### src/rtl/gated_count_sched.sv
// Gated multichannel pulse counter: counts per-channel pulses over a programmable
// window, snapshots all channels at window end and drains them over valid/ready.
module gated_count_sched #(
  parameter int NUM_CH    = 4,
  parameter int CNT_WIDTH = 16,
  parameter int GATE_W    = 24,
  localparam int CH_W     = (NUM_CH > 1) ? $clog2(NUM_CH) : 1
) (
  input  logic                 clk_i,
  input  logic                 rst_i,
  input  logic [NUM_CH-1:0]    pulse_i,
  input  logic                 enable_i,
  input  logic [GATE_W-1:0]    gate_len_i,
  output logic                 gate_o,
  output logic                 busy_o,
  output logic                 overrun_o,
  output logic                 rd_valid_o,
  input  logic                 rd_ready_i,
  output logic [CH_W-1:0]      rd_ch_o,
  output logic [CNT_WIDTH-1:0] rd_cnt_o,
  output logic                 rd_ovf_o,
  output logic                 rd_last_o
);
  typedef enum logic {IDLE, RUN} run_state_t;
  typedef enum logic {D_IDLE, D_SEND} drain_state_t;

  localparam logic [CH_W-1:0] LAST_CH = CH_W'(NUM_CH - 1);

  // Saturating increment: returns {ovf, count}; a pulse arriving at all-ones is lost and flagged.
  function automatic logic [CNT_WIDTH:0] sat_inc(input logic [CNT_WIDTH-1:0] cnt,
                                                 input logic ovf, input logic pulse);
    if (pulse && (&cnt)) return {1'b1, cnt};
    else if (pulse)      return {ovf, cnt + CNT_WIDTH'(1)};
    else                 return {ovf, cnt};
  endfunction

  run_state_t             state_q;
  drain_state_t           d_state_q;
  logic [GATE_W-1:0]      gate_len_q;
  logic [GATE_W-1:0]      gate_cnt_q;
  logic [CNT_WIDTH-1:0]   live_cnt_q [NUM_CH];
  logic                   live_ovf_q [NUM_CH];
  logic [CNT_WIDTH-1:0]   inc_cnt    [NUM_CH];
  logic                   inc_ovf    [NUM_CH];
  logic [CNT_WIDTH-1:0]   shadow_cnt_q [NUM_CH];
  logic                   shadow_ovf_q [NUM_CH];
  logic [CH_W-1:0]        idx_q;
  logic                   overrun_q;
  logic                   end_win;
  logic                   run_start;
  logic                   xfer;
  logic                   drain_free;

  always_comb begin
    for (int i = 0; i < NUM_CH; i++) begin
      {inc_ovf[i], inc_cnt[i]} = sat_inc(live_cnt_q[i], live_ovf_q[i], pulse_i[i]);
    end
  end

  assign end_win    = (state_q == RUN) && (gate_cnt_q == gate_len_q - GATE_W'(1));
  assign run_start  = (state_q == IDLE) && enable_i;
  assign xfer       = (d_state_q == D_SEND) && rd_ready_i;
  // The final transfer and a new window end may share a cycle without losing the snapshot.
  assign drain_free = (d_state_q == D_IDLE) || (xfer && (idx_q == LAST_CH));

  // Gate window and live counters
  always_ff @(posedge clk_i or posedge rst_i) begin
    if (rst_i) begin
      state_q    <= IDLE;
      gate_len_q <= '0;
      gate_cnt_q <= '0;
      for (int i = 0; i < NUM_CH; i++) begin
        live_cnt_q[i] <= '0;
        live_ovf_q[i] <= 1'b0;
      end
    end else begin
      case (state_q)
        IDLE: begin
          if (enable_i) begin
            state_q    <= RUN;
            gate_len_q <= (gate_len_i == '0) ? GATE_W'(1) : gate_len_i;
          end
        end
        RUN: begin
          if (end_win) begin
            gate_cnt_q <= '0;
            for (int i = 0; i < NUM_CH; i++) begin
              live_cnt_q[i] <= '0;
              live_ovf_q[i] <= 1'b0;
            end
            if (!enable_i) state_q <= IDLE;
          end else begin
            gate_cnt_q <= gate_cnt_q + GATE_W'(1);
            for (int i = 0; i < NUM_CH; i++) begin
              live_cnt_q[i] <= inc_cnt[i];
              live_ovf_q[i] <= inc_ovf[i];
            end
          end
        end
        default: state_q <= IDLE;
      endcase
    end
  end

  // Snapshot shadow and readout drain
  always_ff @(posedge clk_i or posedge rst_i) begin
    if (rst_i) begin
      d_state_q <= D_IDLE;
      idx_q     <= '0;
      overrun_q <= 1'b0;
      for (int i = 0; i < NUM_CH; i++) begin
        shadow_cnt_q[i] <= '0;
        shadow_ovf_q[i] <= 1'b0;
      end
    end else begin
      if (run_start) overrun_q <= 1'b0;
      if (xfer) begin
        if (idx_q == LAST_CH) begin
          d_state_q <= D_IDLE;
          idx_q     <= '0;
        end else begin
          idx_q <= idx_q + CH_W'(1);
        end
      end
      if (end_win) begin
        if (drain_free) begin
          d_state_q <= D_SEND;
          idx_q     <= '0;
          for (int i = 0; i < NUM_CH; i++) begin
            shadow_cnt_q[i] <= inc_cnt[i];
            shadow_ovf_q[i] <= inc_ovf[i];
          end
        end else begin
          overrun_q <= 1'b1;
        end
      end
    end
  end

  assign gate_o     = (state_q == RUN);
  assign rd_valid_o = (d_state_q == D_SEND);
  assign busy_o     = gate_o | rd_valid_o;
  assign overrun_o  = overrun_q;
  assign rd_ch_o    = idx_q;
  assign rd_cnt_o   = shadow_cnt_q[idx_q];
  assign rd_ovf_o   = shadow_ovf_q[idx_q];
  assign rd_last_o  = (idx_q == LAST_CH) && rd_valid_o;

endmodule

### config.mk
export PLATFORM = asap7
export DESIGN_NAME = gated_count_sched
export DESIGN_NICKNAME = d
export VERILOG_FILES = /design/src/rtl/gated_count_sched.sv
export SDC_FILE = /design/constraint.sdc
export NUM_CORES = 1
export LEC_CHECK = 0
export ABC_AREA = 1
export BUFFER_PORTS_ARGS = -buffer_cell BUFx4_ASAP7_75t_R
export CORE_MARGIN = 2
export CORE_UTILIZATION = 30
export CORNER = TC
export CTS_CLUSTER_SIZE = 28
export DETAILED_ROUTE_END_ITERATION = 12
export PLACE_DENSITY_LB_ADDON = 0.08
export SLEW_MARGIN = 20
export SYNTH_ARGS = -nofsm -noshare
export SYNTH_HDL_FRONTEND = slang
export SYNTH_SLANG_ARGS = --single-unit
### constraint.sdc
# times in ps, capacitances in fF
create_clock -name clk_i -period 1290 [get_ports clk_i]
set_input_delay 258 -clock clk_i [delete_from_list [all_inputs] [get_ports clk_i]]
set_output_delay 258 -clock clk_i [all_outputs]
set_load 1 [all_outputs]
=== Word-level counts from Yosys, hierarchy flattened ===
Index checks and enable logic that the tools add are counted.

* Register bits after elaboration: 189
* Bits of input ports: 32
* Output and inout port bits: 24
* Word-level logic and storage cells: 85

* $add $sub $neg: 7
* Order comparisons: 1
* Equal/unequal tests: 2
* Mux-type cells: 32
* Bitwise gates (word level): 4
* Reduce and logical (&&, ||, !) cells: 17

{| class="wikitable"
|+ Operators with widths
! cell !! number
|-
| 16-bit 2-to-1 mux || 6
|-
| 17-bit 2-to-1 mux || 4
|-
| 16-bit by 1-bit adder with 16-bit output, second input constant || 4
|-
| 64-bit 2-to-1 mux || 1
|-
| 16-bit AND reduction || 4
|-
| 24-bit 2-to-1 mux || 2
|-
| 16-bit binary-select mux with 2-bit select || 1
|-
| 24-bit by 1-bit adder with 24-bit output, second input constant || 1
|-
| 24-bit == test || 1
|-
| 24-bit logical NOT || 1
|-
| 24-bit by 1-bit subtractor with 24-bit output, second input constant || 1
|-
| 1-bit 2-to-1 mux || 11
|-
| 1-bit logical AND || 9
|-
| 2-bit 2-to-1 mux || 4
|-
| 4-bit 2-to-1 mux || 1
|-
| 2-bit AND reduction || 2
|-
| 3-bit >= comparator, second input constant || 1
|-
| 2-bit inverter with 3-bit output || 1
|-
| 2-bit by 1-bit adder with 2-bit output, second input constant || 1
|-
| 1-bit binary-select mux with 2-bit select || 1
|-
| 2-bit == test, second input constant || 1
|-
| 1-bit inverter || 2
|-
| 1-bit case mux with 2 select lines || 1
|-
| 1-bit logical OR || 1
|-
| 1-bit OR || 1
|}

=== Depth between registers and ports, before layout ===
Gate-level depths: netlist (run 1).

* Depth after elaboration: 5
* Gate-level depth with buffers: 16
* Gate-level depth less buffers: 13

=== Worst setup path before layout (run 1) ===
OpenSTA, ideal clock, no wires.

* Path type: flip-flop to output port
* Start: register idx_q[0], in the netlist rd_ch_o[0]
* End: output port rd_cnt_o[6]
* Data arrival time: 207.1 ps
* Required time: 1032.0 ps
* Path slack: 824.9 ps
* Stages on the path, launching flop included: 6
* Buffers on the path: 2
* Cell sequence: DFFASRHQNx1 BUFx2 BUFx2 OA21x2 OA21x2 AO221x1

* Cells in the longest elaborated chain, start to end: 4

{| class="wikitable"
|+ RTL lines
! element !! line !! RTL
|-
| start: declaration || 47 || <nowiki>logic [CH_W-1:0] idx_q;</nowiki>
|-
| start signal: assignment || 122 || <nowiki>idx_q <= idx_q + CH_W'(1);</nowiki>
|-
| 2-bit inverter with 3-bit output (not written as such) || 145 || <nowiki>assign rd_cnt_o = shadow_cnt_q[idx_q];</nowiki>
|-
| 16-bit binary-select mux with 2-bit select || 145 ||
|-
| 16-bit 2-to-1 mux (not written as such) (2 in series) || 145 ||
|-
| end: declaration || 20 || <nowiki>output logic [CNT_WIDTH-1:0] rd_cnt_o,</nowiki>
|}

Every way passes these cells. The select of a mux whose other input is x is not followed.

=== Worst setup path after layout (run 1) ===
* Start: register idx_q[0], in the netlist rd_ch_o[0]
* End: output port rd_cnt_o[12]

Same word-level chain as after synthesis.

==> results.md, run 1 <==
- Run status: finished clean
- Vias per cell: 6.544
- Crit share post-route: 55.63%
- Compound-Gate Fraction of Synth Area: 16.59%
- Core box area: 625.1 um2
- 1st-pass router iterations: 5
- DP HPWL: 3142 um
- Syn_area_per_cell: 0.1343 um2
- Setup bufs post-CTS: 0
- GRT Residual Overflow: 0
- Row count: 92
- CP startpoint kind: register
- Min Tclk post-route: 717.6 ps
- Die width: 29.23 um
- Worst Path Arrival: 460 ps
- Max FO, Critical Path: 21
- Final Instance Area: 216.2 um2
- Clk root buf: BUFx8
- Ports: 56
- # fillers: 3055
- Top_reg_cell synth: DFFASRHQNx1
- Fin util: 34.58%
- WL M3: 2195 um
- Worst-Skew Late Latency: 85 ps
- GRT Total Usage: 6.365%
- Placed cell areas: 206.2 um2
- Clock-pin transition on the worst setup and hold timing paths: 15 ps
- Post-cts resize count: 0
- Critical path data required time: 1032 ps
- Max Freq: 1.393 GHz
- Largest net degree at the start of global routing: 135
- Final nets: 1662
- DR WL/cell: 2.381 um
- Most common library cells after synthesis: 237 x INVx1, 219 x NAND2x1, 189 x DFFASRHQNx1, 147 x OAI21x1, 105 x NOR2x1
- Biggest area consumer among synthesized cells: DFFASRHQNx1
- Vias: 12.26k
- CP Capture Type: output pin
- CTS tree: built
- Share of cells above drive strength 1: 17.24%
- Adder and majority cell fraction of the synthesized area: 0%
- Port bufs: 55
- Global-route wire length before repair: 6746 um
- RSZ-0062 raised after global routing: false
- Critical path type: register to output pin
- Post-DRT Antenna Nets: 0
- Peak VDD IR: 1.381 mV
- Ant diodes: 0
- Largest family of logic cells by synthesized area: simple AND/OR/NAND/NOR gates
- Via count of the first global-routing pass: 11.18k
- Yosys reg bits: 189
- DIE AREA: 854.3 um2
- Initial Util: 30.55%
- Class of the worst hold path: register to register
- Count leader, synth: INVx1
- LEAKAGE: 155.8 nW
- # clock sinks: 189
- Syn Std Cell Area: 190.9 um2
- Max cap viols: 0
- Die height: 29.23 um
- H-Tree Level Count: 4
- Max Slew Vio Count: 0
- Synth top area share: 37.52%
- Setup-failing EPs final: 0
- Longest Clk Path Bufs: 2
- Mapped Cells: 1422
- Syn-to-layout area delta: 13.21%
- CTS Buf Count: 17
- Slew @ Worst Pin: 247.0 ps
- Global placement routability congestion: 0.5567
- DRT iter0 DRCs: 148
- Slew HR: 22.81%
- XOR/XNOR Fraction of Synth Area: 6.475%
- Final-report hold violation count: 0
- Post-synthesis simple-gate area fraction: 30.53%
- Total Wirelength: 4459 um
- # hold bufs at CTS: 0
- Cell variety after synth: 36
- M4 WL: 155 um
- Main area contributors after synthesis: DFFASRHQNx1 38%, NAND2x1 10%, OAI21x1 9.0%, NAND3x1 7.2%, INVx1 5.4%
- Async set-reset flop share out of synthesis: 100.0%
- Pre-CTS setup slack: 665.5 ps
- Residual DRC: 0
- Synth Warn #: 1
- Sequential element share of the synthesized area: 37.52%
- Skew final: 8.063 ps
- Final WS setup: 572.4 ps
- Final TNS setup: 0 ps
- Power per cell area: 2882 nW/um2
- M2 wire length: 1978 um
==> layout make-up <==
type | instances | area (um2) | area share, %
inverter | 237 | 10.44 | 4.829
multi-input combinational | 927 | 102.4 | 47.35
tap | 231 | 6.736 | 3.116
clock inverter | 11 | 1.837 | 0.8499
clock buffer | 20 | 5.890 | 2.725
timing repair buffer | 69 | 8.996 | 4.162
sequential | 189 | 71.65 | 33.14
tie | 189 | 8.267 | 3.824
==> cell usage in the layout, fill, tap and decap left out, drive strengths merged, types with 2 or more instances in the layout <==
cell type	instances
AND2	30
AND3	53
AND4	6
AND5	3
AO21	39
AO221	17
AOI21	20
AOI211	5
AOI22	3
BUF	89
CKINVDC	3
DFFASRHQN	189
INV	245
NAND2	225
NAND3	89
NOR2	107
NOR3	8
OA21	45
OAI21	147
OAI22	2
OR2	18
OR3	20
OR4	8
OR5	4
TIEHI	189
XNOR2	17
XOR2	60
==> path summary, 6_finish.rpt <==
check | startpoint | endpoint | slack, ps | depth (start not counted)
max | rd_ch_o[0] | rd_cnt_o[12] | 572 | 4
min | overrun_o | overrun_o | 64 | 1
max reg2reg | gate_len_q[0] | shadow_cnt_q[25] | 693 | 16
min reg2reg | overrun_o | overrun_o | 64 | 1
max in group asynchronous | rst_i | live_cnt_q[28] | 875 | 4
min in group asynchronous | rst_i | gate_len_q[0] | 203 | 2
==> worst max-delay path: stages (launching register included) <==
cell         delay, ps
DFFASRHQNx1        117
INVx1               98
NOR2x1              80
AO221x1             51
BUFx4               28
==> metrics by stage <==
stage / std cells / hold slack, ps / total power [mW]
finish: 1873 / 64.18 / 0.6229
global route: 1873 / 66.75 / 0.6496
CTS: 1868 / 65.13 / 0.6301
detailed placement: 1837 / 65.40 / 0.4446
global placement: 1837 / 65.17 / 0.4439
floorplan: 1610 / 56.19 / 0.4078
==> kinds of logic after synthesis <==
logic type                after synthesis
and+or+nand+nor                       571
buffers and inverters                 305
AOI/OAI and AO/OA                     279
DFF                                   189
xor gates and xnor gates               77
other                                   1
==> layer usage <==
layer / track usage, % / part of all wire [%] / vias to the layer above
M1: - / - / 4738
M2: 15.26 / 44 / 7153
M3: 12.54 / 49 / 279
M4: 1.388 / 3.5 / 87
M5: 1.828 / 2.9 / 0
M6: 0 / 0 / 0
M7: 0 / 0 / -
==> sequential cells by signal, indices dropped and copies added, names as in the netlist <==
name / count
gate_cnt_q: 24
gate_len_q: 24
gate_o: 1
live_cnt_q: 64
live_ovf_q: 4
overrun_o: 1
rd_ch_o: 2
rd_valid_o: 1
shadow_cnt_q: 64
shadow_ovf_q: 4
==> power breakdown <==
part | switching (mW) | internal, mW
logic | 0.125 | 0.105
clock network | 0.0814 | 0.102
registers | 0.0374 | 0.172
No activity file was read; power rests on OpenSTA's default activity.
==> run 2, diff against run 1 <==
==> constraint.sdc (replaced) <==
# times in ps, capacitances in fF
create_clock -name clk_i -period 610 [get_ports clk_i]
set_input_delay 122 -clock clk_i [delete_from_list [all_inputs] [get_ports clk_i]]
set_output_delay 122 -clock clk_i [all_outputs]
set_load 1 [all_outputs]
==> results.md, run 2 (same netlist as run 1, synthesis figures left out) <==
- M2 wire length: 1920 um (was 1978 um)
- Ant diodes: 0 (unchanged)
- Setup bufs post-CTS: 0 (unchanged)
- Longest Clk Path Bufs: 2 (unchanged)
- Vias: 12.34k (was 12.26k)
- Max cap viols: 0 (unchanged)
- # fillers: 3067 (was 3055)
- Core box area: 625.1 um2 (unchanged)
- # hold bufs at CTS: 0 (unchanged)
- CP top delay family: flip-flops (was buffers and inverters)
- GRT Total Usage: 6.189% (was 6.365%)
- Critical path type: register to output pin (unchanged)
- Crit share post-route: 86.22%
- CTS tree: built (unchanged)
- Area occupied by multi-input gates: 102.4 um2 (unchanged)
- 1st-pass router iterations: 6 (was 5)
- Slowest stage delay, CP: 126 ps (was 117 ps)
- Ports: 56 (unchanged)
- Port bufs: 55 (unchanged)
- Max Freq: 1.901 GHz
- M4 WL: 153 um (was 155 um)
- Final WS setup: 84.06 ps (was 572.4 ps)
- Min Tclk post-route: 525.9 ps
- Final-report hold violation count: 0 (unchanged)
- Max FO, Critical Path: 21 (unchanged)
- Vias per cell: 6.585 (was 6.544)
- Largest net degree at the start of global routing: 102 (was 135)
- RSZ-0062 raised after global routing: false (unchanged)
- CP Capture Type: output pin (unchanged)
- H-Tree Level Count: 4 (unchanged)
- Max Slew Vio Count: 0 (unchanged)
- Clock-pin transition on the worst setup and hold timing paths: 15 ps (about the same)
- Worst path cell trace: NOR2x1 > AO221x1 > BUFx4 (was INVx1 > NOR2x1 > AO221x1 > BUFx4)
- Post-cts resize count: 0 (unchanged)
- Pwr Total: 1.316 mW (was 0.6229 mW)
- Final nets: 1663 (was 1662)
- WL M3: 2142 um (was 2195 um)
- Fin util: 34.35% (was 34.58%)
- Clk root buf: BUFx8 (unchanged)
- CTS Buf Count: 17 (unchanged)
- Initial Util: 30.55% (unchanged)
- FF/Latch Area: 71.65 um2 (unchanged)
- Critical path data required time: 488 ps (was 1032 ps)
- Buf+Inv Stages, Crit Path: 1 (was 2)
- Slew HR: 36.96% (was 22.81%)
- Residual DRC: 0 (unchanged)
- Skew final: 7.537 ps (was 8.063 ps)
- Largest regs: live_cnt_q (64), shadow_cnt_q (64) (unchanged)
- Peak VDD IR: 2.539 mV (was 1.381 mV)
- Setup-failing EPs final: 0 (unchanged)
- # clock sinks: 189 (unchanged)
- Post-DRT Antenna Nets: 0 (unchanged)
- Slowest cell on the critical path: DFFASRHQNx1 (unchanged)
- Slew @ Worst Pin: 201.7 ps (was 247.0 ps)
- Pre-CTS setup slack: 112.2 ps (was 665.5 ps)
- Total Wirelength: 4338 um (was 4459 um)
- Die width: 29.23 um (unchanged)
- Class of the worst hold path: register to register (unchanged)
- DRT iter0 DRCs: 279 (was 148)
- Via count of the first global-routing pass: 11.49k (was 11.18k)
- Commonest non-fill, non-tap cell in the layout: INVx1 (unchanged)
- Worst-Skew Late Latency: 84 ps (was 85 ps)
- Global-route wire length before repair: 6638 um (was 6746 um)
- Die height: 29.23 um (unchanged)
- Share of cells above drive strength 1: 17.29% (was 17.24%)
- CP startpoint kind: register (unchanged)
- Hold_ws: 62.51 ps (was 64.18 ps)
- Power per cell area: 6128 nW/um2 (was 2882 nW/um2)
- LEAKAGE: 152.0 nW (was 155.8 nW)
- Syn-to-layout area delta: 12.45% (was 13.21%)
- Worst Path Arrival: 404 ps (was 460 ps)
- GRT Residual Overflow: 0 (unchanged)
- DR WL/cell: 2.315 um (was 2.381 um)
- Row count: 92 (unchanged)
- DIE AREA: 854.3 um2 (unchanged)
- Run status: finished clean (unchanged)
- DP HPWL: 2993 um (was 3142 um)
- Final TNS setup: 0 ps (unchanged)
- Most frequent cells in the layout: 235 x INVx1, 219 x NAND2x1, 189 x DFFASRHQNx1, 189 x TIEHIx1, 147 x OAI21x1 (unchanged)
- Global placement routability congestion: 0.5371 (was 0.5567)
run 2: area by class of cell:
cell class / count / area share, %
multi-input cells: 927 / 47.67
clock buffers: 21 / 2.777
well taps: 231 / 3.137
repair buffers: 70 / 3.687
clock inverters: 10 / 0.6451
tie cells: 189 / 3.850
flip-flops and latches: 189 / 33.37
inverters: 237 / 4.869
run 2: final timing paths:
check                         startpoint        endpoint  slack [ps]  cells after the start
min in group asynchronous          rst_i   gate_len_q[0]          68                      2
setup reg to reg           gate_len_q[0]  live_cnt_q[33]         101                     14
hold reg to reg               rd_valid_o      rd_ch_o[1]          63                      1
setup / recovery              rd_ch_o[1]    rd_cnt_o[15]          84                      3
max in group asynchronous          rst_i  live_cnt_q[18]         389                      3
hold / removal                rd_valid_o      rd_ch_o[1]          63                      1
run 2: power breakdown:
part | total [mW] | leakage (nW) | internal, mW | switching, mW
Clock | 0.380 | 10.5 | 0.215 | 0.164
Sequential | 0.446 | 30.7 | 0.364 | 0.0819
Combinational | 0.490 | 111 | 0.224 | 0.266
run 2: through the flow:
stage               instances  area (um2)
finish                   1874       214.7
global route             1874       214.7
floorplan                1610       199.2
global placement         1843       207.4
CTS                      1874       214.7
detailed placement       1843       207.4
run 2: per-layer routing:
| layer | up-vias | global-route usage, % | share of wire, % |
|---|---|---|---|
| M1 | 4739 | - | - |
| M2 | 7195 | 14.68 | 44 |
| M3 | 326 | 12.43 | 49 |
| M4 | 80 | 1.276 | 3.5 |
| M5 | 0 | 1.713 | 2.8 |
| M6 | 0 | 0 | 0 |
| M7 | - | 0 | 0 |
